<file path="config.mk">
export PLATFORM = asap7
export DESIGN_NAME = inventory_bank
export DESIGN_NICKNAME = d
export VERILOG_FILES = /design/src/rtl/inventory_bank.sv
export SDC_FILE = /design/constraint.sdc
export NUM_CORES = 1
export LEC_CHECK = 0
export BUFFER_PORTS_ARGS = -buffer_cell BUFx3_ASAP7_75t_R
export CAP_MARGIN = 20
export CORE_AREA = 1 1 10.7 10.9
export CORNER = BC
export DETAILED_ROUTE_END_ITERATION = 8
export DIE_AREA = 0 0 11.7 11.9
export PLACE_DENSITY = 0.81
export SETUP_SLACK_MARGIN = 10.0
export SYNTH_ARGS = -nofsm -noshare
export SYNTH_HDL_FRONTEND = slang
export SYNTH_SLANG_ARGS = --single-unit
</file>
<file path="constraint.sdc">
# times in ps, capacitances in fF
create_clock -name clk -period 520 [get_ports clk]
set_clock_uncertainty 5 [all_clocks]
set_input_delay 26 -clock clk [delete_from_list [all_inputs] [get_ports clk]]
set_output_delay 26 -clock clk [all_outputs]
set_load 0.5 [all_outputs]
</file>
<file path="src/rtl/inventory_bank.sv">
// inventory_bank: per-slot saturating-width inventory with charge/dispense/clear/query over valid/ready.
// Define INV_SATURATE_EN to clamp charge overflow to full scale as a warning instead of rejecting it.
module inventory_bank #(
    parameter int NUM_SLOTS = 5,
    parameter int CNT_W = 4,
    parameter int IDX_W = 3
) (
    input  logic                       clk,
    input  logic                       rst_n,
    input  logic                       req_valid,
    output logic                       req_ready,
    input  logic [1:0]                 req_mode,
    input  logic [IDX_W-1:0]           req_index,
    input  logic [CNT_W-1:0]           req_amount,
    output logic                       rsp_valid,
    input  logic                       rsp_ready,
    output logic                       rsp_error,
    output logic [1:0]                 rsp_code,
    output logic [CNT_W-1:0]           rsp_count,
    output logic [NUM_SLOTS*CNT_W-1:0] all_num,
    output logic [NUM_SLOTS-1:0]       empty_mask,
    output logic [7:0]                 err_count
);
`ifdef INV_SATURATE_EN
    localparam bit SAT = 1'b1;
`else
    localparam bit SAT = 1'b0;
`endif
    localparam logic [1:0] M_QRY = 2'b00, M_CHG = 2'b01, M_DSP = 2'b10;
    localparam logic [1:0] C_OK = 2'b00, C_BAD = 2'b01, C_OVF = 2'b10, C_UNF = 2'b11;
    typedef enum logic [1:0] {IDLE, EXEC, RESP} state_t;
    state_t                     state;
    logic [1:0]                 mode_q;
    logic [IDX_W-1:0]           idx_q;
    logic [CNT_W-1:0]           amt_q;
    logic [CNT_W-1:0]           cur, new_cnt;
    logic [CNT_W:0]             sum;
    logic                       idx_ok, ovf, unf, err, wr;
    logic [1:0]                 code;
    logic [NUM_SLOTS*CNT_W-1:0] next_all;
    logic [NUM_SLOTS-1:0]       next_empty;
    // The store is all_num itself; EXEC computes the whole next image of it.
    always_comb begin
        cur = '0;
        for (int k = 0; k < NUM_SLOTS; k++)
            if (idx_q == IDX_W'(k + 1)) cur = all_num[k*CNT_W +: CNT_W];
        idx_ok = (idx_q != '0) && (idx_q <= IDX_W'(NUM_SLOTS));
        sum = {1'b0, cur} + {1'b0, amt_q};
        ovf = sum[CNT_W];
        unf = amt_q > cur;
        code = !idx_ok ? C_BAD : (mode_q == M_CHG && ovf) ? C_OVF : (mode_q == M_DSP && unf) ? C_UNF : C_OK;
        err = !idx_ok || (mode_q == M_CHG && ovf && !SAT) || (mode_q == M_DSP && unf);
        new_cnt = mode_q == M_QRY ? cur :
                  mode_q == M_CHG ? (ovf ? (SAT ? {CNT_W{1'b1}} : cur) : sum[CNT_W-1:0]) :
                  mode_q == M_DSP ? (unf ? cur : cur - amt_q) : '0;
        wr = idx_ok && !err && mode_q != M_QRY;
        next_all = all_num;
        for (int k = 0; k < NUM_SLOTS; k++) begin
            if (wr && idx_q == IDX_W'(k + 1)) next_all[k*CNT_W +: CNT_W] = new_cnt;
            next_empty[k] = next_all[k*CNT_W +: CNT_W] == '0;
        end
    end
    always_ff @(posedge clk) begin
        if (!rst_n) begin
            state <= IDLE;
            all_num <= '0;
            empty_mask <= '1;
            req_ready <= 1'b0;
            rsp_valid <= 1'b0;
            rsp_error <= 1'b0;
            rsp_code <= C_OK;
            rsp_count <= '0;
            err_count <= '0;
            mode_q <= '0;
            idx_q <= '0;
            amt_q <= '0;
        end else begin
            case (state)
                IDLE: begin
                    if (req_valid && req_ready) begin
                        state <= EXEC;
                        req_ready <= 1'b0;
                        mode_q <= req_mode;
                        idx_q <= req_index;
                        amt_q <= req_amount;
                    end else begin
                        req_ready <= 1'b1;
                    end
                end
                EXEC: begin
                    state <= RESP;
                    all_num <= next_all;
                    empty_mask <= next_empty;
                    rsp_valid <= 1'b1;
                    rsp_error <= err;
                    rsp_code <= code;
                    rsp_count <= idx_ok ? new_cnt : '0;
                    if (err && err_count != 8'hFF) err_count <= err_count + 8'd1;
                end
                RESP: begin
                    if (rsp_ready) begin
                        state <= IDLE;
                        rsp_valid <= 1'b0;
                        req_ready <= 1'b1;
                    end
                end
                default: state <= IDLE;
            endcase
        end
    end
endmodule
</file>
**Word-level counts from Yosys, hierarchy flattened**

Cells that the tools add are included.

- Register bits: 53
- Bits of input ports: 13
- Output and inout port bits: 42
- Logic and storage cells: 88

- Add/subtract/negate cells: 3
- $lt $le $gt $ge: 2
- Equality and inequality tests: 12
- Mux-type cells: 27
- Reductions and logical operators: 32

Operators by type and width:

| kind | count |
|---|---|
| $mux W4 | 16 |
| $logic_not A4 Y1 | 5 |
| $logic_and A1 B1 Y1 | 12 |
| $mux W2 | 5 |
| $reduce_and A2 Y1 | 5 |
| $add A8 B1 Y8 const B | 1 |
| $ne A8 B8 Y1 const B | 1 |
| $eq A3 B2 Y1 const B | 2 |
| $eq A3 B3 Y1 const B | 2 |
| $pmux W2 S3 | 1 |
| $reduce_bool A2 Y1 | 3 |
| $add A4 B4 Y5 | 1 |
| $eq A2 B1 Y1 const B | 2 |
| $eq A2 B2 Y1 const B | 2 |
| $gt A4 B4 Y1 | 1 |
| $logic_not A2 Y1 | 2 |
| $ne A2 B2 Y1 const B | 2 |
| $pmux W1 S2 | 2 |
| $sub A4 B4 Y4 | 1 |
| $eq A3 B1 Y1 const B | 1 |
| $le A3 B3 Y1 const B | 1 |
| $mux W1 | 3 |
| $reduce_bool A3 Y1 | 1 |
| $logic_not A1 Y1 | 2 |
| $logic_or A1 B1 Y1 | 2 |

**Depth between registers and ports, before layout**

Gate-level depths: netlist of the first run.

- Depth in word-level cells: 16
- Gate-level depth with buffers: 16

**Least setup slack after synthesis of the first run**

No wires, ideal clock.

- Path kind: register to register
- Start point: reg idx_q[0]
- End point: reg err_count[4]
- Library setup time: 15.0 ps
- Arrival time: 362.1 ps
- Required time: 500.0 ps
- Path slack: 137.9 ps
- Cell stages (with the launch flop): 16
- Path buffers: 1
- Period minus slack after synthesis: 382.1 ps
- Cell sequence: DFFHQNx1 INVx2 OR4x2 OA211x2 AOI22x1 INVx4 FAx1 INVx1 AO21x1 AO33x2 AO21x1 BUFx6f AO21x2 NAND2x1 XNOR2x2 AND2x2

- Word-level cells in the longest chain between the ends: 12

Ends and longest elaborated chain:

| what | RTL line | RTL |
|---|---|---|
| start: declaration | 34 | `logic [IDX_W-1:0] idx_q;` |
| start signal: assignment | 84 | `idx_q <= req_index;` |
| $eq A3 B1 Y1 | 46 | `if (idx_q == IDX_W'(k + 1)) cur = all_num[k*CNT_W +: CNT_W];` |
| $mux W4 (5 in a row) | 46 |  |
| $add A4 B4 Y5 | 48 | `sum = {1'b0, cur} + {1'b0, amt_q};` |
| $logic_and A1 B1 Y1 | 52 | `err = !idx_ok \|\| (mode_q == M_CHG && ovf && !SAT) \|\| (mode_q == M_DSP && unf);` |
| $logic_or A1 B1 Y1 | 52 |  |
| $logic_or A1 B1 Y1 (*) | 52 |  |
| $logic_and A1 B1 Y1 (*) | 98 | `if (err && err_count != 8'hFF) err_count <= err_count + 8'd1;` |
| $reduce_and A2 Y1 (no line) (*) | - |  |
| end signal: assignment | 98 |  |
| end: declaration | 22 | `output logic [7:0] err_count` |

Mark *: on every way between the ends. The rest lies on a longest branch, timed or not.
A chain may end at the register's enable or synchronous reset.

**Final worst setup path of the first run**

Ends and elaborated chain as after synthesis.

==> results of run 1 <==
## metrics by stage
stage | hold slack [ps] | utilization
after CTS | 2.69 | 0.632
final | 2.88 | 0.632
after floorplan | 32.1 | -
after detailed placement | 33.6 | 0.618
after global routing | 2.53 | 0.632
after global placement | 33.7 | 0.618
## logic make-up after synthesis
kind of cell,share of synthesized area
and+or+nand+nor,0.240
AOI/OAI and AO/OA,0.336
buffers and inverters,0.105
DFF,0.287
xor gates and xnor gates,0.0209
adders and majority gates,0.0111
## cell usage after synthesis (3+ instances only)
cell / n / area [µm²]
AOI21x1: 12 / 1.40
MAJx2: 3 / 0.394
AO22x1: 3 / 0.394
OR3x1: 8 / 0.700
XNOR2x2: 7 / 1.12
INVx1: 60 / 2.62
AND2x2: 39 / 3.41
BUFx4f: 4 / 0.467
AND4x1: 5 / 0.510
AO221x1: 3 / 0.437
OR4x1: 12 / 1.22
AO21x2: 6 / 0.612
AO31x2: 8 / 1.87
AOI22x1: 6 / 0.875
OAI21x1: 5 / 0.583
OA31x2: 6 / 1.31
AND3x1: 19 / 1.66
NOR2x1: 9 / 0.787
AOI211x1: 14 / 2.45
DFFHQNx1: 53 / 15.5
NAND2x1: 31 / 2.71
OR4x2: 4 / 0.467
INVx2: 3 / 0.175
OA21x2: 11 / 1.12
BUFx6f: 7 / 1.02
OA211x2: 25 / 2.92
AO21x1: 28 / 2.45
BUFx2: 10 / 0.729
## worst paths after layout
| kind | startpoint | to | slack, ps | depth (start not counted) |
|---|---|---|---|---|
| worst min register to register | state[0]$_SDFFE_PN0P_ | rsp_valid$_SDFFE_PN0P_ | 36 | 1 |
| worst max register to register | idx_q[0]$_SDFFE_PN0P_ | err_count[4]$_SDFFE_PN0P_ | 76 | 14 |
| worst max-delay path | idx_q[0]$_SDFFE_PN0P_ | err_count[4]$_SDFFE_PN0P_ | 76 | 14 |
| worst min-delay path | rst_n | all_num[4]$_SDFFE_PN0P_ | 3 | 2 |
## sequential cells by signal, summed over array words and instances, names as in the netlist
register    cells
rsp_code        2
err_count       8
empty_mask      5
state           2
amt_q           4
mode_q          2
req_ready       1
idx_q           3
rsp_error       1
all_num        20
rsp_count       4
rsp_valid       1
## area by class of cell
class / instances / area share
multi-input combinational: 288 / 0.551
tap: 72 / 0.0354
inverter: 66 / 0.0511
sequential: 53 / 0.260
timing repair buffer: 64 / 0.0918
clock inverter: 2 / 0.00295
clock buffer: 6 / 0.00737
## critical path, stage by stage (launching register included)
cell and delay [ps]:
DFFHQNx1 75, INVx2 24, OR4x2 34, OA211x2 28, AOI22x1 30, INVx4 16
FAx1 20, INVx1 17, AO21x1 22, AO33x2 31, AO21x1 33, AO21x2 32
NAND2x1 22, XNOR2x2 26, AND2x2 14
## routing by layer
metal	GRT usage	wire, µm
M2	0.228	420
M3	0.196	525
M4	0.0231	125
M5	0.0219	26
M6	0	0
M7	0	0
## power groups by stage
stage	combinational (µW)	clock (µW)	sequential [µW]
final	78.7	72.6	172
after global routing	82.0	75.6	173
after floorplan	73.5	0	172
after detailed placement	76.5	0	178
after CTS	78.5	72.8	172
after global placement	75.9	0	178
==> results by group, run 1 <==
Final layout
  – ANT cells: 0
  – Layout Nets: 492
  – Commonest non-fill, non-tap cell in the layout: INVx1
  – Final std cells w/o fill: 551
  – Area of the multi-input gates: 32.7 µm²
  – Commonest non-fill, non-tap cells in the layout: INVx1 (60), BUFx3 (54), DFFHQNx1 (53)
  – Fill cells: 514
  – Area delta synth->final: 10.3%
  – Share of cells above drive strength 1: 0.420
  – Sequential cell area: 15.5 µm²
  – Design Area, Final: 59.4 µm²

Floorplan
  – Die Ht: 11.9 µm
  – Initial core utilization: 0.573
  – CORE AREA: 94.0 µm²
  – Num rows: 36
  – Chip width: 11.7 µm
  – DIE AREA: 139 µm²
  – IO Pins: 55

CTS
  – H-Tree Depth: 2
  – CTS Buf Count: 5
  – Skew-Pair Late Insertion Delay: 46 ps
  – CTS sink cnt: 53
  – Clk slew on worst S/H paths: 38 ps
  – Setup Fix Bufs, Post-CTS: 0
  – Hold buffers post-CTS: 10
  – CTS resizes: 0
  – Clock Path Buffers: 2
  – Clock root cell: BUFx2
  – CTS tree: done

Global route
  – Largest net degree at the start of global routing: 31
  – Vias in the first global route: 3753
  – GRT Total Usage: 0.0968
  – Grt total ovfl: 0
  – First-pass GRT wire length: 1760 µm

Placement
  – Pre-CTS setup slack: 84.8 ps
  – Placed wire-length estimate: 822 µm
  – Placed cells: 533
  – Gpl congestion: 0.579
  – Placed Area: 58.0 µm²
  – IO buf count: 54

Timing
  – # setup viols final: 0
  – Fin Setup TNS: 0 ps
  – Worst slew margin: 0.453
  – Fin crit share: 0.853
  – Setup ws final: 76.4 ps
  – Min Tclk post-route: 444 ps
  – Max Slew Vio Count: 0
  – Worst-Margin Slew: 175 ps
  – Fin. Hold Viols: 0
  – RSZ-0062 raised after global routing: false
  – Fmax achieved: 2250 MHz

Synthesis
  – Yosys warns: 1
  – Cells after Synth: 432
  – Synth Register Bits: 53
  – Main synth FF type: DFFHQNx1
  – Mapped Area: 53.8 µm²
  – Synth cell types: 48
  – Synth Net Count: 446
  – Seq/Total Area, Yosys: 0.287
  – Average cell area after synthesis: 0.125 µm²
  – Post-synth ARST share: 0

Worst setup path
  – Critical Path AT: 477 ps
  – WS Path Type: flip-flop to flip-flop
  – Peak fanout along the critical path: 14
  – CP Capture Type: flip-flop
  – Worst setup SP type: flip-flop
  – Critical Path RT: 553 ps

Power
  – P_sw: 105 µW
  – Power Density: 5450 mW/mm²
  – Sw Ratio: 0.326
  – Cell-internal power: 218 µW
  – Clk pwr share: 0.224
  – P_leak: 0.0398 µW
  – Seq pwr share: 0.533
  – Power share of the combinational group: 0.243
  – VDD IR max: 1540 µV
  – Design Power: 324 µW

Hold path
  – Worst hold path class: primary input to flip-flop

Drt
  – DR DRC count: 0
  – TritonRoute pass-1 iters: 4
  – Routed WL per cell: 1.99 µm
  – Iteration-0 DRC Markers: 123
  – Total routed wirelength: 1100 µm
  – Routed Antenna Nets: 0
  – DR vias/cell: 7.43
  – Via count: 4095

Run
  – Max-Cap Viols: 0

Status
  – Status: finished, final reports clean
Power figures use the tool's default switching activity.
==> run 2, diff against run 1 <==
ABC_AREA = 1   (was default)
CORE_AREA = 1 1 10.9 11.1   (was 1 1 10.7 10.9)
DIE_AREA = 0 0 11.9 12.1   (was 0 0 11.7 11.9)
SLEW_MARGIN = 40   (was default)
==> run 2 against run 1 <==
  * Largest cell class unchanged
  * Die area increased by 3.4%
  * First-iteration DRC count shrank 12%
  * Final cell count increased by 14%
  * Critical path type unchanged
  * Synthesized cell count grew 12%
  * Combinational power rose by 44%
  * Critical path depth unchanged
  * Sequential share of layout area decreased by 1.9 points
  * Cell area is 7.7% higher
  * Total power increased by 15%
==> results by group, run 2 <==
Status
  – Status: finished, final reports clean (unchanged)

Floorplan
  – Num rows: 37 (was 36)
  – CORE AREA: 98.2 µm² (was 94.0 µm²)
  – DIE AREA: 144 µm² (was 139 µm²)
  – IO Pins: 55 (unchanged)
  – Chip width: 11.9 µm (was 11.7 µm)
  – Initial core utilization: 0.571 (was 0.573)
  – Die Ht: 12.1 µm (was 11.9 µm)

Power
  – Power Density: 5800 mW/mm² (was 5450 mW/mm²)
  – Seq pwr share: 0.469 (was 0.533)
  – VDD IR max: 2210 µV (was 1540 µV)
  – Cell-internal power: 240 µW (was 218 µW)
  – Power share of the combinational group: 0.303 (was 0.243)
  – Sw Ratio: 0.353 (was 0.326)
  – P_leak: 0.0423 µW (was 0.0398 µW)
  – Clk pwr share: 0.228 (was 0.224)
  – P_sw: 131 µW (was 105 µW)

Worst setup path
  – CP Capture Type: flip-flop (unchanged)
  – Worst setup SP type: flip-flop (unchanged)
  – Critical Path RT: 550 ps (was 553 ps)
  – Critical Path AT: 490 ps (was 477 ps)
  – WS Path Type: flip-flop to flip-flop (unchanged)
  – Peak fanout along the critical path: 12 (was 14)

Synthesis
  – Synth cell types: 34 (was 48)
  – Synth Net Count: 499 (was 446)
  – Post-synth ARST share: 0 (unchanged)
  – Most numerous cell in the Yosys netlist: INVx1 (unchanged)
  – Mapped Area: 56.1 µm² (was 53.8 µm²)
  – Largest area contributor in the netlist: DFFHQNx1 (unchanged)
  – Yosys warns: 1 (unchanged)
  – Cells after Synth: 485 (was 432)
  – Synth Register Bits: 53 (unchanged)
  – Top cell type's share of synthesized area: 0.276 (was 0.287)
  – Commonest cells in the netlist: INVx1 (81), NOR2x1 (56), DFFHQNx1 (53) (was INVx1 (60), DFFHQNx1 (53), AND2x2 (39))
  – Main synth FF type: DFFHQNx1 (unchanged)
  – Seq/Total Area, Yosys: 0.276 (was 0.287)
  – Average cell area after synthesis: 0.116 µm² (was 0.125 µm²)
  – Synth top area cells: DFFHQNx1 (28%), OAI21x1 (10%), OA21x2 (9.1%) (was DFFHQNx1 (29%), AND2x2 (6.3%), OA211x2 (5.4%))

Drt
  – DR vias/cell: 6.82 (was 7.43)
  – Routed Antenna Nets: 0 (unchanged)
  – Via count: 4292 (was 4095)
  – Iteration-0 DRC Markers: 108 (was 123)
  – Routed WL per cell: 1.88 µm (was 1.99 µm)
  – TritonRoute pass-1 iters: 4 (unchanged)
  – DR DRC count: 0 (unchanged)
  – Total routed wirelength: 1180 µm (was 1100 µm)

Placement
  – Gpl congestion: 0.574 (was 0.579)
  – IO buf count: 54 (unchanged)
  – Placed wire-length estimate: 928 µm (was 822 µm)

CTS
  – Clk slew on worst S/H paths: 38 ps (about the same)
  – CTS Buf Count: 5 (unchanged)
  – Clock Path Buffers: 2 (unchanged)
  – Skew-Pair Late Insertion Delay: 45 ps (was 46 ps)
  – CTS sink cnt: 53 (unchanged)
  – CTS tree: done (unchanged)
  – Clock root cell: BUFx2 (unchanged)
  – H-Tree Depth: 2 (unchanged)

Final layout
  – ANT cells: 0 (unchanged)
  – Layout Nets: 568 (was 492)
  – Final core utilization: 0.651 (was 0.632)
  – Share of cells above drive strength 1: 0.324 (was 0.420)
  – Area delta synth->final: 14.1% (was 10.3%)
  – Commonest non-fill, non-tap cell in the layout: INVx1 (unchanged)
  – Largest Register: all_num (unchanged)
  – Commonest non-fill, non-tap cells in the layout: INVx1 (81), NOR2x1 (56), BUFx3 (56) (was INVx1 (60), BUFx3 (54), DFFHQNx1 (53))
  – Largest register FFs: 20 (unchanged)
  – Largest registers: all_num x20, err_count x8, empty_mask x5 (unchanged)

Run
  – Max-Cap Viols: 0 (unchanged)

Global route
  – GRT Total Usage: 0.104 (was 0.0968)
  – Vias in the first global route: 4063 (was 3753)
  – Largest net degree at the start of global routing: 39 (was 31)
  – First-pass GRT wire length: 1920 µm (was 1760 µm)
  – Grt total ovfl: 0 (unchanged)

Timing
  – # setup viols final: 0 (unchanged)
  – Worst slew margin: 0.626 (was 0.453)
  – Worst-Margin Slew: 120 ps (was 175 ps)
  – Fmax achieved: 2170 MHz (was 2250 MHz)
  – Min Tclk post-route: 460 ps (was 444 ps)
  – Fin crit share: 0.885 (was 0.853)
  – Fin Setup TNS: 0 ps (unchanged)
  – Max Slew Vio Count: 0 (unchanged)
  – RSZ-0062 raised after global routing: false (unchanged)
  – Fin. Hold Viols: 0 (unchanged)

Hold path
  – Worst hold path class: primary input to flip-flop (unchanged)
-- run 2: cell types whose count changed in the layout (fill, tap and decap cells not counted), moves of 9 or more --
cell	delta
OR4x1	-11
NOR2x1	+47
NAND3x1	+12
OA21x2	+39
OA211x2	-24
AND3x1	-9
INVx1	+21
AOI21x1	+24
AND2x2	-16
AOI211x1	-11
BUFx2	+11
OAI21x1	+43
-- run 2: final timing paths --
kind                        startpoint                   endpoint  slack, ps  cells past startpoint
max reg2reg      idx_q[1]$_SDFFE_PN0P_    all_num[6]$_SDFFE_PN0P_         60                     14
min                          rsp_ready     rsp_valid$_SDFFE_PN0P_          4                      4
min reg2reg  err_count[1]$_SDFFE_PN0P_  err_count[1]$_SDFFE_PN0P_         37                      1
max              idx_q[1]$_SDFFE_PN0P_    all_num[6]$_SDFFE_PN0P_         60                     14
-- run 2: cell type report --
cell class	count	area, µm²
Sequential cell	53	15.5
Multi-Input combinational cell	330	35.1
Inverter	87	4.07
Timing Repair Buffer	77	6.43
Clock inverter	1	0.117
Clock buffer	7	0.671
Tap cell	74	2.16
Fill cell	519	34.2
-- run 2: metrics by stage --
| step | cells | cell area [µm²] | hold WS [ps] | worst slack (ps) | power (µW) |
|---|---|---|---|---|---|
| final | 629 | 64.0 | 4.15 | 60.0 | 371 |
| after global routing | 629 | 64.0 | 2.76 | 46.5 | 380 |
| after CTS | 628 | 63.9 | 0.757 | 66.4 | 370 |
| after detailed placement | 600 | 61.6 | 35.2 | 68.9 | 288 |
| after global placement | 600 | 61.6 | 33.9 | 76.8 | 287 |
| after floorplan | 485 | 56.1 | 25.0 | 135 | 271 |
-- run 2: per-layer routing --
layer	wire, µm	GRT usage	vias up
M1	-	-	1696
M2	435	0.233	2310
M3	607	0.219	230
M4	101	0.0242	56
M5	37	0.0250	0
M6	0	0	0
M7	0	0	-
-- run 2: worst max-delay path, stage by stage (launching register included) --
cell      delay (ps)
DFFHQNx1          78
NOR2x2            27
NAND2x2           28
OAI22x1           17
OAI21x1           29
FAx1              35
INVx1             20
AOI21x1           14
OAI21x1           34
AOI21x1           36
NAND2x2           46
NOR2x2            21
OA21x2            21
NAND2x1           11
AND3x1            20
-- run 2: power by group through the flow --
stage	logic [µW]	registers (µW)	clock network [µW]
floorplan	94.6	176	0
CTS	112	174	84.1
global placement	107	180	0
detailed placement	108	180	0
global route	117	175	88.6
finish	113	174	84.5
-- run 2: kinds of logic (layout without fill, tap and decap cells) --
kind of cell,count (synthesis),in the layout,synth area share
compound gates,169,169,0.332
fa+ha+maj,1,1,0.00364
buf+inv,102,172,0.0988
flops,53,53,0.276
xor+xnor,3,3,0.00858
simple gates,157,157,0.281
-- run 2: what timing repair did --
item | in CTS | in global routing
hold endpoints to repair | 11 | 1
hold buffers | 20 | 1
gates resized for setup | 0 | 0
setup buffers | 0 | 0
==> run 3, diff against run 2 <==
CAP_MARGIN = 25   (was 20)
CORE_AREA = 1 1 11.7 11.9   (was 1 1 10.9 11.1)
DIE_AREA = 0 0 12.7 12.9   (was 0 0 11.9 12.1)
PLACE_DENSITY = 0.71   (was 0.81)
==> run 3 against run 2 <==
  * Critical path depth is the same
  * Die area grew 14%
  * Sequential share of layout area shrank 0.093 points
  * Global-route usage down 1.4 points
  * Sequential power about the same
  * Combinational power is essentially flat
  * Maximum frequency is 1.1% higher
  * Sequential cell count is the same
  * Routed wire length fell by 0.85%
  * Register-to-register slack better by 5 ps
  * Critical path type unchanged
  * Critical endpoint unchanged
  * Highest routed layer unchanged
==> results by group, run 3 (same netlist as run 2, synthesis figures left out) <==
Worst setup path
  – CP Launch Point: idx_q[1]$_SDFFE_PN0P_ (unchanged)
  – WS Path Type: flip-flop to flip-flop (unchanged)
  – Worst R2R Start: idx_q[1]$_SDFFE_PN0P_ (unchanged)
  – Slack of the worst reg-to-reg path: 65 ps (was 60 ps)
  – Depth of the worst register-to-register path: 14 (unchanged)
  – CP Capture Type: flip-flop (unchanged)
  – Worst setup SP type: flip-flop (unchanged)
  – Capturing point of the worst reg2reg path: all_num[6]$_SDFFE_PN0P_ (unchanged)
  – Peak fanout along the critical path: 12 (unchanged)
  – Critical Path End: all_num[6]$_SDFFE_PN0P_ (unchanged)
  – Critical Path RT: 552 ps (was 550 ps)
  – Critical Path AT: 487 ps (was 490 ps)

Drt
  – Iteration-0 DRC Markers: 91 (was 108)
  – Total routed wirelength: 1170 µm (was 1180 µm)
  – DR DRC count: 0 (unchanged)
  – Via count: 4154 (was 4292)
  – Routed WL per cell: 1.85 µm (was 1.88 µm)
  – TritonRoute pass-1 iters: 4 (unchanged)
  – Routed Antenna Nets: 0 (unchanged)
  – DR vias/cell: 6.55 (was 6.82)

Floorplan
  – Initial core utilization: 0.488 (was 0.571)
  – CORE AREA: 115 µm² (was 98.2 µm²)
  – IO Pins: 55 (unchanged)
  – DIE AREA: 164 µm² (was 144 µm²)
  – Die Ht: 12.9 µm (was 12.1 µm)
  – Num rows: 40 (was 37)
  – Chip width: 12.7 µm (was 11.9 µm)

Final layout
  – Largest Register: all_num (unchanged)
  – Share of cells above drive strength 1: 0.323 (was 0.324)
  – Largest registers: all_num x20, err_count x8, empty_mask x5 (unchanged)
  – Largest register FFs: 20 (unchanged)
  – Final std cells w/o fill: 634 (was 629)
  – Commonest non-fill, non-tap cells in the layout: INVx1 (81), NOR2x1 (56), BUFx3 (56) (unchanged)
  – Fill cells: 630 (was 519)
  – ANT cells: 0 (unchanged)
  – Area delta synth->final: 14.5% (was 14.1%)
  – Layout Nets: 567 (was 568)
  – Commonest non-fill, non-tap cell in the layout: INVx1 (unchanged)

Timing
  – RSZ-0062 raised after global routing: false (unchanged)
  – Max Slew Vio Count: 0 (unchanged)
  – # setup viols final: 0 (unchanged)
  – Fin Setup TNS: 0 ps (unchanged)
  – Worst-Margin Slew: 118 ps (was 120 ps)
  – Fmax achieved: 2200 MHz (was 2170 MHz)
  – Worst slew margin: 0.633 (was 0.626)
  – Fin crit share: 0.875 (was 0.885)
  – Min Tclk post-route: 455 ps (was 460 ps)
  – Fin. Hold Viols: 0 (unchanged)

Global route
  – Vias in the first global route: 3945 (was 4063)
  – Largest net degree at the start of global routing: 39 (unchanged)
  – Grt total ovfl: 0 (unchanged)
  – GRT Total Usage: 0.0891 (was 0.104)
  – First-pass GRT wire length: 1900 µm (was 1920 µm)

CTS
  – CTS tree: done (unchanged)
  – Setup Fix Bufs, Post-CTS: 0 (unchanged)
  – CTS Buf Count: 5 (unchanged)
  – Skew-Pair Late Insertion Delay: 45 ps (about the same)
  – CTS resizes: 0 (unchanged)
  – Clock Path Buffers: 2 (unchanged)
  – Clk slew on worst S/H paths: 23 ps (was 38 ps)
  – Hold buffers post-CTS: 20 (unchanged)
  – CTS sink cnt: 53 (unchanged)
  – Clock root cell: BUFx4 (was BUFx2)
  – H-Tree Depth: 2 (unchanged)

Power
  – P_sw: 130 µW (was 131 µW)
  – Power Density: 5910 mW/mm² (was 5800 mW/mm²)
  – VDD IR max: 1740 µV (was 2210 µV)
  – Seq pwr share: 0.458 (was 0.469)
  – Sw Ratio: 0.342 (was 0.353)
  – Clk pwr share: 0.246 (was 0.228)
  – Power share of the combinational group: 0.295 (was 0.303)
  – P_leak: 0.0425 µW (was 0.0423 µW)
  – Cell-internal power: 249 µW (was 240 µW)

Run
  – Max-Cap Viols: 0 (unchanged)

Placement
  – IO buf count: 54 (unchanged)
  – Placed cells: 606 (was 600)
  – Gpl congestion: 0.585 (was 0.574)
  – Placed wire-length estimate: 922 µm (was 928 µm)

Hold path
  – Worst hold path class: primary input to flip-flop (unchanged)

Status
  – Status: finished, final reports clean (unchanged)
## run 3: cell count changes in the layout (fill, tap and decap cells not counted)
cell and change:
BUFx4 +5, BUFx2 -6
## run 3: cell type report
| class | count | area, µm² | area share |
|---|---|---|---|
| multi-input combinational | 330 | 35.1 | 0.546 |
| tap | 80 | 2.33 | 0.0363 |
| inverter | 87 | 4.07 | 0.0634 |
| clock inverter | 1 | 0.117 | 0.00182 |
| clock buffer | 7 | 0.816 | 0.0127 |
| timing repair buffer | 76 | 6.36 | 0.0990 |
| sequential | 53 | 15.5 | 0.241 |
## run 3: per-layer routing
layer  wire length, µm  part of all wire  up-vias  track usage
M1                   -                 -     1694            -
M2                 472              0.40     2240        0.206
M3                 588              0.50      181        0.186
M4                  78             0.067       39       0.0188
M5                  31             0.026        0       0.0207
M6                   0                 0        0            0
M7                   0                 0        -            0
## run 3: metrics by stage
stage                     instance area [µm²]  hold slack [ps]  setup slack (ps)  power (µW)   util
after floorplan                          56.1             25.0               135         271      -
after global placement                   61.8             34.0              75.1         288  0.538
after detailed placement                 61.8             34.4              66.8         288  0.538
after CTS                                64.2             3.33              69.3         381  0.559
after global routing                     64.2             3.35              48.8         390  0.559
final                                    64.2             4.50              65.0         379  0.559
## run 3: worst max-delay path: stages (launching register included)
cell and delay, ps:
DFFHQNx1 75, NOR2x2 26, NAND2x2 27, OAI22x1 18
OAI21x1 30, FAx1 35, INVx1 21, AOI21x1 14
OAI21x1 34, AOI21x1 35, NAND2x2 45, NOR2x2 20
OA21x2 21, NAND2x1 11, AND3x1 20
## run 3: how the worst min path moves through the flow
stage / start / to / slack (ps) / cells past startpoint
floorplan: rsp_ready / req_ready$_SDFFE_PN0P_ / 25 / 2
global placement: err_count[1]$_SDFFE_PN0P_ / err_count[1]$_SDFFE_PN0P_ / 34 / 1
detailed placement: err_count[1]$_SDFFE_PN0P_ / err_count[1]$_SDFFE_PN0P_ / 34 / 1
CTS: req_valid / req_ready$_SDFFE_PN0P_ / 3 / 5
global route: req_valid / req_ready$_SDFFE_PN0P_ / 3 / 5
finish: req_valid / req_ready$_SDFFE_PN0P_ / 4 / 5
## run 3: power groups by stage
stage                     logic, µW  registers (µW)  clock network [µW]
after global routing            117             174                98.1
final                           112             174                93.5
after global placement          108             180                   0
after detailed placement        108             180                   0
after CTS                       112             174                94.7
after floorplan                94.6             176                   0
